### src/rtl/aer_event_readout.sv
// aer_event_readout: consumer end of the AER pixel arbitration tree.
// Captures the granted pixel address with a free-running timestamp, pushes
// it into a first-word-fall-through event FIFO and pulses grp_release_o so
// the tree can re-arbitrate. Events drain over a valid/ready stream.
// Optional build macro AER_DROP_ON_FULL_EN: a full FIFO drops the event
// (counted on drop_cnt_o) rather than stalling the arbitration tree.
module aer_event_readout #(
  parameter int ADD_W      = 4,
  parameter int TS_W       = 16,
  parameter int FIFO_DEPTH = 8,
  parameter int CNT_W      = $clog2(FIFO_DEPTH) + 1
) (
  input  logic                    clk_i,
  input  logic                    reset_i,
  input  logic                    active_i,
  input  logic [ADD_W-1:0]        x_add_i,
  input  logic [ADD_W-1:0]        y_add_i,
  output logic                    grp_release_o,
  output logic                    evt_valid_o,
  input  logic                    evt_ready_i,
  output logic [TS_W+2*ADD_W-1:0] evt_data_o,
  output logic [CNT_W-1:0]        fifo_count_o,
  output logic                    busy_o
`ifdef AER_DROP_ON_FULL_EN
  ,
  output logic [15:0]             drop_cnt_o
`endif
);

  localparam int PTR_W = $clog2(FIFO_DEPTH);
`ifdef AER_DROP_ON_FULL_EN
  localparam bit DROP_EN = 1'b1;
`else
  localparam bit DROP_EN = 1'b0;
`endif

  typedef struct packed {
    logic [TS_W-1:0]  ts;
    logic [ADD_W-1:0] y;
    logic [ADD_W-1:0] x;
  } evt_t;

  typedef enum logic [1:0] {IDLE, RELEASE, SETTLE} state_t;

  state_t           state;
  logic [TS_W-1:0]  ts;
  evt_t             mem [FIFO_DEPTH];
  logic [PTR_W-1:0] wr_ptr, rd_ptr;
  logic             full, cap, push, pop;

  // Full is judged on start-of-cycle occupancy; a same-cycle pop does not free a slot.
  assign full        = (fifo_count_o == CNT_W'(FIFO_DEPTH));
  assign cap         = (state == IDLE) && active_i;
  assign push        = cap && !full;
  assign evt_valid_o = (fifo_count_o != '0);
  assign pop         = evt_valid_o && evt_ready_i;
  assign evt_data_o  = evt_valid_o ? mem[rd_ptr] : '0;

  // Free-running timestamp, wraps naturally at 2^TS_W.
  always_ff @(posedge clk_i or negedge reset_i) begin
    if (!reset_i) ts <= '0;
    else          ts <= ts + 1'b1;
  end

  // Capture / release / settle sequencer with registered handshake outputs.
  always_ff @(posedge clk_i or negedge reset_i) begin
    if (!reset_i) begin
      state         <= IDLE;
      grp_release_o <= 1'b0;
      busy_o        <= 1'b0;
    end else begin
      case (state)
        IDLE: begin
          if (active_i && (!full || DROP_EN)) begin
            state         <= RELEASE;
            grp_release_o <= 1'b1;
            busy_o        <= 1'b1;
          end
        end
        RELEASE: begin
          state         <= SETTLE;
          grp_release_o <= 1'b0;
        end
        default: begin
          state  <= IDLE;
          busy_o <= 1'b0;
        end
      endcase
    end
  end

  // Event storage; contents are masked by the occupancy count, so no reset.
  always_ff @(posedge clk_i) begin
    if (push) mem[wr_ptr] <= '{ts: ts, y: y_add_i, x: x_add_i};
  end

  // FIFO pointers and occupancy; power-of-two depth lets pointers wrap freely.
  always_ff @(posedge clk_i or negedge reset_i) begin
    if (!reset_i) begin
      wr_ptr       <= '0;
      rd_ptr       <= '0;
      fifo_count_o <= '0;
    end else begin
      if (push) wr_ptr <= wr_ptr + 1'b1;
      if (pop)  rd_ptr <= rd_ptr + 1'b1;
      case ({push, pop})
        2'b10:   fifo_count_o <= fifo_count_o + 1'b1;
        2'b01:   fifo_count_o <= fifo_count_o - 1'b1;
        default: fifo_count_o <= fifo_count_o;
      endcase
    end
  end

`ifdef AER_DROP_ON_FULL_EN
  // Saturating count of events discarded because the FIFO was full.
  always_ff @(posedge clk_i or negedge reset_i) begin
    if (!reset_i)                              drop_cnt_o <= '0;
    else if (cap && full && drop_cnt_o != '1)  drop_cnt_o <= drop_cnt_o + 1'b1;
  end
`endif

endmodule

### config.mk
export PLATFORM = asap7
export DESIGN_NAME = aer_event_readout
export DESIGN_NICKNAME = d
export VERILOG_FILES = /design/src/rtl/aer_event_readout.sv
export SDC_FILE = /design/constraint.sdc
export NUM_CORES = 1
export LEC_CHECK = 0
export BUFFER_PORTS_ARGS = -buffer_cell BUFx2_ASAP7_75t_R
export CORE_MARGIN = 1.2
export CORE_UTILIZATION = 53
export CORNER = TC
export DETAILED_ROUTE_END_ITERATION = 6
export PLACE_DENSITY_LB_ADDON = 0.12
export SLEW_MARGIN = 20
export SYNTH_ARGS = -nofsm -noshare
export SYNTH_HDL_FRONTEND = slang
export SYNTH_SLANG_ARGS = --single-unit
### constraint.sdc
# times in ps, capacitances in fF
create_clock -name clk_i -period 290 [get_ports clk_i]
set_input_delay 58 -clock clk_i [delete_from_list [all_inputs] [get_ports clk_i]]
set_output_delay 58 -clock clk_i [all_outputs]
set_load 2 [all_outputs]
==> results of run 1 <==
[worst max-delay path, delay by kind of cell, from the launching register on]
| kind | cells | cell delay, ps |
|---|---|---|
| DFF | 1 | 66 |
| buffers and inverters | 3 | 77 |
| and+or+nand+nor | 3 | 70 |
| AOI/OAI and AO/OA | 1 | 37 |
[layout make-up]
cell class | instances | share of cell area, %
inverters | 111 | 2.84
clock inverters | 2 | 0.0899
well taps | 122 | 1.99
repair buffers | 172 | 11.3
flip-flops and latches | 222 | 37.8
multi-input cells | 713 | 41.6
clock buffers | 47 | 3.71
tie cells | 30 | 0.736
[logic make-up after synthesis]
kind of cell               count (synthesis)
and+or+nand+nor                          391
AOI/OAI and AO/OA                        304
DFF                                      222
buffers and inverters                    200
xor gates and xnor gates                  17
adders and majority gates                  1
other                                      1
[state kept, by name (all words and copies together) (netlist names)]
signal,cells
mem,192
ts,16
fifo_count_o,4
rd_ptr,3
wr_ptr,3
state,2
busy_o,1
grp_release_o,1
[final timing paths]
check,from,end,cells past startpoint
max,rd_ptr[0],evt_data_o[18],7
min,reset_i,fifo_count_o[3],2
max reg2reg,fifo_count_o[0],mem[0][1],9
min reg2reg,mem[2][23],mem[2][23],1
max in group asynchronous,reset_i,ts[15],2
min in group clk_i,evt_ready_i,fifo_count_o[3],4
[repair_timing]
action / CTS / global route
pin swaps: 10 / 13
hold endpoints to repair: 63 / 0
endpoints found under the setup margin: 30 / 170
hold buffers: 10 / 0
gates cloned: 3 / 8
gates resized for setup: 61 / 114
setup buffers: 11 / 7
[per-stage QoR]
stage	cell area (µm²)	TNS (ps)
6_report	178	-3221
5_1_grt	178	-3974
4_1_cts	171	-2985
3_5_place_dp	160	-599
3_3_place_gp	160	-562
2_1_floorplan	152	-62.8
[power by group]
part | internal [µW] | total (µW) | switching [µW] | leakage (µW)
Combinational | 1380 | 2440 | 1060 | 0.117
Clock | 415 | 736 | 322 | 0.00872
Sequential | 1670 | 1940 | 263 | 0.0489
[cell usage in the layout (no fill, tap or decap), types with 10 or more instances in the layout]
cell           n
DFFHQNx1     192
NAND2x1      158
INVx1        105
AND2x2        99
OA211x2       96
BUFx3         73
AO21x1        68
OA21x2        67
AOI21x1       65
BUFx6f        49
BUFx2         42
AND2x4        32
DFFASRHQNx1   30
TIEHIx1       30
OR4x1         28
BUFx8         24
NOR2x1        23
BUFx12f       15
NOR2x2        14
XOR2x2        12
BUFx4f        11
OR3x1         10
[routing by layer]
| metal | part of all wire [%] | GRT usage, % | vias up |
|---|---|---|---|
| M4 | 8.4 | 1.68 | 60 |
| M6 | 0.033 | 0 | 0 |
| M2 | 42 | 23.8 | 5661 |
| M3 | 48 | 18.9 | 434 |
| M7 | 0 | 0 | - |
| M1 | - | - | 3964 |
| M5 | 2.1 | 1.56 | 2 |
==> impl_metrics.toml, run 1 <==
[floorplanning]
ioPinCount = 43
die_h_um = 19.2
placementRows = 61
start_util_pct = 54.3
dieArea_um2 = 369
core_area_um2 = 276
fp.dieW_um = 19.2

[yosys]
async_reset_ff_share_pct = 13.5
synth_top_area_share_pct = 37.4
synth_commonest_cells = "DFFHQNx1, NAND2x1, AND2x2, INVx1, OA211x2"
synthXorXnorAreaFrac_pct = 1.82
synth_most_common_cell = "DFFHQNx1"
synth_fa_ha_area_share_pct = 0.136
ys_seq_area_share_pct = 45.0
ys_types = 32
synth_area_um2 = 150
syn_area_per_cell_um2 = 0.132
syn_inst = 1136
synthFlopType = "DFFHQNx1"
ys_top_cells_by_area = "DFFHQNx1, NAND2x1, AND2x2"
ys_ff_latch = 222
synth_compound_area_share_pct = 21.8
synth_comb_area_leader = "simple AND/OR/NAND/NOR gates"
synth-simple-area-share_pct = 23.3
synth.yosys.warnings = 1
yosys.area.top_type = "DFFHQNx1"

[finish]
final_nets = 1290
fill_cells = 1483
seqCellArea_um2 = 67.4
syn2layout_area_growth_pct = 19.2
multi_input_area_um2 = 74.2
final_cells = 1419
post-route-util_pct = 64.7
diodes = 0
drive_gt1_share_pct = 44.3

[detailed_routing]
wl_m2_um = 1260
drtPass1Iterations = 4
drtIter0Drc = 223
vias = 10121
remaining_drc_errors = 0
wl_m4_um = 253
wire_per_inst_um = 2.13
avgViaCountPerCell = 7.13
m3_wirelength_um = 1450
drt_wl_total_um = 3020
ant_nets = 0

[setup_path]
cp.arrival_ps = 358
setup.worst_path.end_class = "primary output"
slowest_delay_ps = 66
slowest_stage = "DFFASRHQNx1"
start_kind = "flip-flop"
path_class = "flip-flop to primary output"
cp.required_ps = 232
reg2reg_slack_ps = -11
cp_cell_sequence = "BUFx6f > BUFx12f > NAND2x1 > OA211x2 > OR4x1 > AND2x2 > BUFx3"
crit_path_max_fanout = 21

[timing]
min_period_ps = 416
timing.hold.ws_ps = 2.63
clock_skew_ps = 7.38
setup_viol_count_final = 89
slew_headroom_pct = 55.5
layout_worst_path_cycle_share_pct = 144
tightest_slew_ps = 142
slew_violations = 0
setup_slack_ps = -126
max_freq_mhz = 2400
rsz0062_at_grt = "yes"
finalHoldViolCount = 0

[cts]
cts_num_sinks = 222
clockRootBuffer = "BUFx4"
cts_tree = "done"
clkLatencyLatePin_ps = 98
clkTransAtPathRegs_ps = 16
cts_inserted_buffers = 27
cts_buffer_depth = 3
h-tree-depth = 1

[power_and_ir_drop]
power_uw = 5110
peakVddDrop_mv = 11.0
power_density_nw_per_um2 = 28600
p_leak_uw = 0.175

[grt]
grt_pass1_wl_um = 4500
grt_pass1_vias = 8782
grt_max_degree = 31
grt_overflow = 0
grt_usage_pct = 9.41

[job]
maxCapViolations = 0

[placed_design]
gp_congestion = 0.535
dpl.hpwl_um = 1940
place_ws_ps = -21.1
portBuffers = 42
dp_cells = 1332

[min_path]
worstHoldPathType = "input port to async pin"

[run_status]
status = "finished with violations"
violations = "negative setup slack"
No activity file was read; power rests on OpenSTA's default activity.
==> inputs of run 2 (changes only) <==
--- a/config.mk
+++ b/config.mk
@@ -6,11 +6,12 @@
 export NUM_CORES = 1
 export LEC_CHECK = 0
 export BUFFER_PORTS_ARGS = -buffer_cell BUFx2_ASAP7_75t_R
-export CORE_MARGIN = 1.2
+export CORE_MARGIN = 2.5
 export CORE_UTILIZATION = 53
 export CORNER = TC
 export DETAILED_ROUTE_END_ITERATION = 6
 export PLACE_DENSITY_LB_ADDON = 0.12
+export REMOVE_ABC_BUFFERS = 1
 export SLEW_MARGIN = 20
 export SYNTH_ARGS = -nofsm -noshare
 export SYNTH_HDL_FRONTEND = slang
==> run 2 against run 1 <==
The run still ends with negative setup slack unresolved; final area grew 0.87%; clock power is 2% lower; non-clock buffer count increased by 11; via count up 1.5%; critical path type unchanged.
==> impl_metrics.toml, run 2 (synthesis gave the netlist of run 1 again) <==
[timing]
layout_worst_path_cycle_share_pct = 144
setup_viol_count_final = 88
slew_violations = 0
rsz0062_at_grt = "yes"
finalHoldViolCount = 0
min_period_ps = 418
clock_skew_ps = 9.75
tns_ps = -3439
setup_slack_ps = -128
tightest_slew_ps = 109
slew_headroom_pct = 66.0
max_freq_mhz = 2390

[grt]
grt_pass1_vias = 9000
gr-max-usage-layer = "M2"
use_m4_pct = 1.76
grt_max_degree = 33
grt_usage_pct = 7.48
grt_use_m3_pct = 15.1
use_m2_pct = 18.3
grt_overflow = 0
grt_pass1_wl_um = 4710

[run_status]
status = "finished with violations"
violations = "negative setup slack"

[detailed_routing]
avgViaCountPerCell = 7.18
wl_m4_um = 324
vias = 10273
drt_wl_total_um = 3270
ant_nets = 0
wire_per_inst_um = 2.29
m3_wirelength_um = 1590
remaining_drc_errors = 0
wl_m2_um = 1300
drtPass1Iterations = 4
drtIter0Drc = 225

[setup_path]
path_class = "flip-flop to primary output"
slowest_stage = "DFFASRHQNx1"
r2r_end = "mem[1][4]"
cp.required_ps = 232
worstSetupStartpoint = "rd_ptr[1]"
worstSetupEndpoint = "evt_data_o[22]"
timing.critical_path.buf_inv = 3
critPathTopFamily = "simple AND/OR/NAND/NOR gates"
reg2reg_slack_ps = -18
crit_path_max_fanout = 11
crit_path_frequent_cell = "AND2x2"
path_depth = 7
reg2reg_depth = 10
start_kind = "flip-flop"
setup.worst_path.end_class = "primary output"
slowest_delay_ps = 66
cp_cell_sequence = "BUFx3 > AND2x2 > BUFx6f > OA211x2 > OR4x1 > AND2x2 > BUFx2"
regToRegStartpoint = "fifo_count_o[3]"
cp.arrival_ps = 360

[min_path]
worstHoldPathType = "input port to flip-flop"

[floorplanning]
fp.dieW_um = 21.8
core_area_um2 = 276
dieArea_um2 = 475
die_h_um = 21.8
start_util_pct = 54.3
placementRows = 61
ioPinCount = 43

[finish]
post-route-util_pct = 65.3
drive_gt1_share_pct = 45.3
seqCellArea_um2 = 67.4
syn2layout_area_growth_pct = 20.2
diodes = 0
top_register = "mem"
final_nets = 1302
multi_input_area_um2 = 74.1
largest_reg_flops = 192
fill_cells = 1482
final_cells = 1430
layout.cells.most_common_list = "DFFHQNx1, NAND2x1, AND2x2, INVx1, OA211x2"
reg_top3 = "mem: 192 flops, ts: 16 flops, fifo_count_o: 4 flops"
final_common_cell = "DFFHQNx1"
final_cell_area_um2 = 180

[cts]
cts_inserted_buffers = 27
cts_tree = "done"
h-tree-depth = 1
clkLatencyLatePin_ps = 99
clkTransAtPathRegs_ps = 17
cts_num_sinks = 222
cts_buffer_depth = 3
clockRootBuffer = "BUFx4"

[power_and_ir_drop]
peakVddDrop_mv = 8.82
p_leak_uw = 0.180
power_density_nw_per_um2 = 28300

[placed_design]
gp_congestion = 0.535
dp_cells = 1320
dpl.hpwl_um = 1950
place_area_um2 = 159
portBuffers = 42

[job]
maxCapViolations = 0
-- run 2: cell count changes in the layout (fill, tap and decap cells not counted), moves of 2 or more --
cell,before,now
AND2x2,99,106
OR4x2,1,3
NOR2x2,14,4
AND2x4,32,25
BUFx3,73,61
NAND2x1,158,142
BUFx12f,15,20
NAND2x2,8,24
OR4x1,28,26
NOR2x1,23,33
BUFx4f,11,13
BUFx2,42,56
BUFx4,3,7
-- run 2: power breakdown --
| part | total (µW) | switching (µW) | internal (µW) |
|---|---|---|---|
| Sequential | 1930 | 255 | 1670 |
| Combinational | 2440 | 1080 | 1360 |
| Clock | 719 | 320 | 399 |
-- run 2: cell type report --
type	instances	share of cell area (%)
tie	30	0.729
timing repair buffer	183	12.2
sequential	222	37.4
inverter	111	2.81
multi-input combinational	713	41.2
timing repair inverter	1	0.0486
tap	122	1.98
clock buffer	48	3.61
-- run 2: through the flow --
step           total power, µW  hold slack (ps)  setup WS [ps]
6_report                  5090             9.74           -128
2_1_floorplan             3480             36.8           -599
4_1_cts                   4950             3.46           -128
3_3_place_gp              4090             54.3          -27.8
3_5_place_dp              4110             54.9          -31.0
5_1_grt                   5260             4.79           -142
-- run 2: worst reg2reg max path, stage delays in order, from the launching register on --
cell	delay, ps
DFFASRHQNx1	71
BUFx3	30
BUFx6f	17
OAI21x1	20
BUFx3	26
INVx4	10
AND3x4	42
BUFx6f	27
BUFx6f	19
AND2x2	20
AO21x1	21
-- run 2: metal layers --
| metal | part of all wire (%) | vias to the layer above |
|---|---|---|
| M1 | - | 3987 |
| M2 | 40 | 5701 |
| M3 | 49 | 515 |
| M4 | 9.9 | 70 |
| M5 | 1.7 | 0 |
| M6 | 0 | 0 |
| M7 | 0 | - |
-- run 2: how the worst min path moves through the flow --
stage	start	to	depth (start not counted)
2_1_floorplan	reset_i	busy_o	0
3_3_place_gp	mem[6][9]	mem[6][9]	1
3_5_place_dp	mem[0][8]	mem[0][8]	1
4_1_cts	evt_ready_i	fifo_count_o[3]	4
5_1_grt	evt_ready_i	fifo_count_o[3]	4
6_report	evt_ready_i	fifo_count_o[3]	4
-- run 2: what timing repair did --
action                                 4_1_cts  5_1_grt
resized for setup                           50      137
setup buffers                               19       18
pin swaps                                    6       23
endpoints found under the hold margin       63        0
setup endpoints to repair                   32      131
hold buffers                                13        0
cloned                                       2       12
==> inputs of run 3 (changes only) <==
--- a/config.mk
+++ b/config.mk
@@ -11,6 +11,7 @@
 export CORNER = TC
 export DETAILED_ROUTE_END_ITERATION = 6
 export PLACE_DENSITY_LB_ADDON = 0.12
+export RECOVER_POWER = 100
 export REMOVE_ABC_BUFFERS = 1
 export SLEW_MARGIN = 20
 export SYNTH_ARGS = -nofsm -noshare
==> constraint.sdc (replaced) <==
# times in ps, capacitances in fF
create_clock -name clk_i -period 290 [get_ports clk_i]
set_input_delay 58 -clock clk_i [delete_from_list [all_inputs] [get_ports clk_i]]
set_output_delay 58 -clock clk_i [all_outputs]
set_load 5 [all_outputs]
==> run 3 against run 2 <==
The flow still finishes with violations (negative setup slack); power rose by 4.7%; non-clock buffer count is 11 higher; final cell count is 0.63% higher; clock-buffer cell count is 1 lower; clock power down 5.7%; utilization hardly changed; combinational power grew 11%; sequential power hardly changed; die area stayed put; sequential share of layout area is essentially flat; largest power group unchanged.
==> impl_metrics.toml, run 3 (synthesis gave the netlist of run 1 again) <==
[floorplanning]
start_util_pct = 54.3
core_area_um2 = 276
die_h_um = 21.8
fp.dieW_um = 21.8
placementRows = 61
ioPinCount = 43
dieArea_um2 = 475

[timing]
slew_violations = 0
max_freq_mhz = 2370
finalHoldViolCount = 0
slew_headroom_pct = 64.5
setup_slack_ps = -131
timing.hold.ws_ps = 10.9
rsz0062_at_grt = "yes"
layout_worst_path_cycle_share_pct = 145
min_period_ps = 421
clock_skew_ps = 7.15
tightest_slew_ps = 114
setup_viol_count_final = 216

[detailed_routing]
vias = 10337
m3_wirelength_um = 1560
drtPass1Iterations = 4
wl_m4_um = 335
wire_per_inst_um = 2.30
wl_m2_um = 1340
ant_nets = 0
drt_wl_total_um = 3310
avgViaCountPerCell = 7.18
remaining_drc_errors = 0
drtIter0Drc = 194

[setup_path]
regToRegStartpoint = "fifo_count_o[2]"
r2r_end = "mem[4][19]"
cp.arrival_ps = 363
path_class = "flip-flop to primary output"
setup.worst_path.end_class = "primary output"
reg2reg_slack_ps = -46
crit_path_frequent_cell = "BUFx6f"
start_kind = "flip-flop"
slowest_stage = "DFFASRHQNx1"
slowest_delay_ps = 67
reg2reg_depth = 10
crit_path_max_fanout = 19
cp.required_ps = 232
cp_cell_sequence = "BUFx6f > BUFx6f > NAND2x1 > OA211x2 > OR4x1 > AND2x2 > BUFx2"

[min_path]
min_delay_path_depth = 3
hold_end = "mem[0][1]"
worstHoldPathType = "input port to flip-flop"
hp-start = "x_add_i[1]"

[cts]
clkTransAtPathRegs_ps = 16
cts_num_sinks = 222
cts_inserted_buffers = 27
h-tree-depth = 1
cts_buffer_depth = 3
cts_tree = "done"
clkLatencyLatePin_ps = 97
clockRootBuffer = "BUFx4"

[grt]
grt_pass1_vias = 8904
grt_max_degree = 33
grt_overflow = 0
grt_pass1_wl_um = 4650
grt_usage_pct = 7.42

[finish]
final_common_cell = "DFFHQNx1"
reg_top3 = "mem: 192 flops, ts: 16 flops, fifo_count_o: 4 flops"
drive_gt1_share_pct = 44.6
syn2layout_area_growth_pct = 20.2
layout.cells.most_common_list = "DFFHQNx1, NAND2x1, AND2x2, INVx1, OA211x2"
diodes = 0
largest_reg_flops = 192
top_register = "mem"
post-route-util_pct = 65.2
final_nets = 1312

[run_status]
status = "finished with violations"
violations = "negative setup slack"

[power_and_ir_drop]
peakVddDrop_mv = 11.5
p_leak_uw = 0.179
power_density_nw_per_um2 = 29600
power_uw = 5330

[job]
maxCapViolations = 0

[placed_design]
gp_congestion = 0.534
portBuffers = 42
dpl.hpwl_um = 1960
## run 3: cell types whose count changed in the layout (fill, tap and decap cells not counted), moves of 2 or more
cell / delta
AND2x2: +5
AND2x4: -5
AND3x1: +2
AND3x4: -2
BUFx12f: -2
BUFx2: +10
BUFx3: -9
BUFx4: -2
BUFx4f: -5
BUFx6f: +19
INVx4: -2
NAND2x1: +10
NAND2x2: -10
## run 3: metal layers
metal / up-vias / track usage [%] / part of all wire [%]
M4: 77 / 1.64 / 10
M3: 537 / 14.7 / 47
M6: 0 / 0 / 0
M1: 4006 / - / -
M7: - / 0 / 0
M2: 5717 / 18.5 / 40
M5: 0 / 1.19 / 2.1
## run 3: what timing repair did
item	CTS	global route
hold endpoints to repair	63	0
setup buffers	12	21
gates cloned	2	15
pin swaps	5	12
endpoints found under the setup margin	32	110
gates resized for setup	65	128
hold buffers	13	0
## run 3: critical path: cells and delay by family (launching register included)
kind | cells | cell delay [ps]
buffers and inverters | 3 | 85
and+or+nand+nor | 3 | 70
DFF | 1 | 67
AOI/OAI and AO/OA | 1 | 37
## run 3: where the power goes
part | internal [µW] | total [µW] | switching, µW
Sequential | 1670 | 1920 | 251
Clock | 369 | 678 | 309
Combinational | 1460 | 2720 | 1260
## run 3: metrics by stage
| stage | instance area, µm² | setup TNS, ps | setup slack [ps] | std cells |
|---|---|---|---|---|
| 3_5_place_dp | 161 | -673 | -26.8 | 1330 |
| 3_3_place_gp | 161 | -638 | -26.4 | 1330 |
| 6_report | 180 | -7660 | -131 | 1439 |
| 2_1_floorplan | 144 | -29457 | -606 | 1076 |
| 5_1_grt | 180 | -9352 | -144 | 1439 |
| 4_1_cts | 171 | -3097 | -133 | 1404 |
## run 3: cell type report
type / count / area, µm²
sequential: 222 / 67.4
multi-input combinational: 713 / 72.9
fill: 1430 / 95.9
clock buffer: 47 / 6.05
timing repair buffer: 194 / 23.6
tap: 122 / 3.56
inverter: 111 / 5.02
tie: 30 / 1.31
## run 3: worst max-delay path by stage
stage	start	endpoint	cells past startpoint
after global routing	rd_ptr[0]	evt_data_o[17]	7
after floorplan	rd_ptr[0]	evt_data_o[0]	3
after detailed placement	rd_ptr[2]	evt_data_o[8]	7
final	rd_ptr[0]	evt_data_o[12]	7
after CTS	rd_ptr[0]	evt_data_o[12]	7
after global placement	rd_ptr[2]	evt_data_o[12]	7
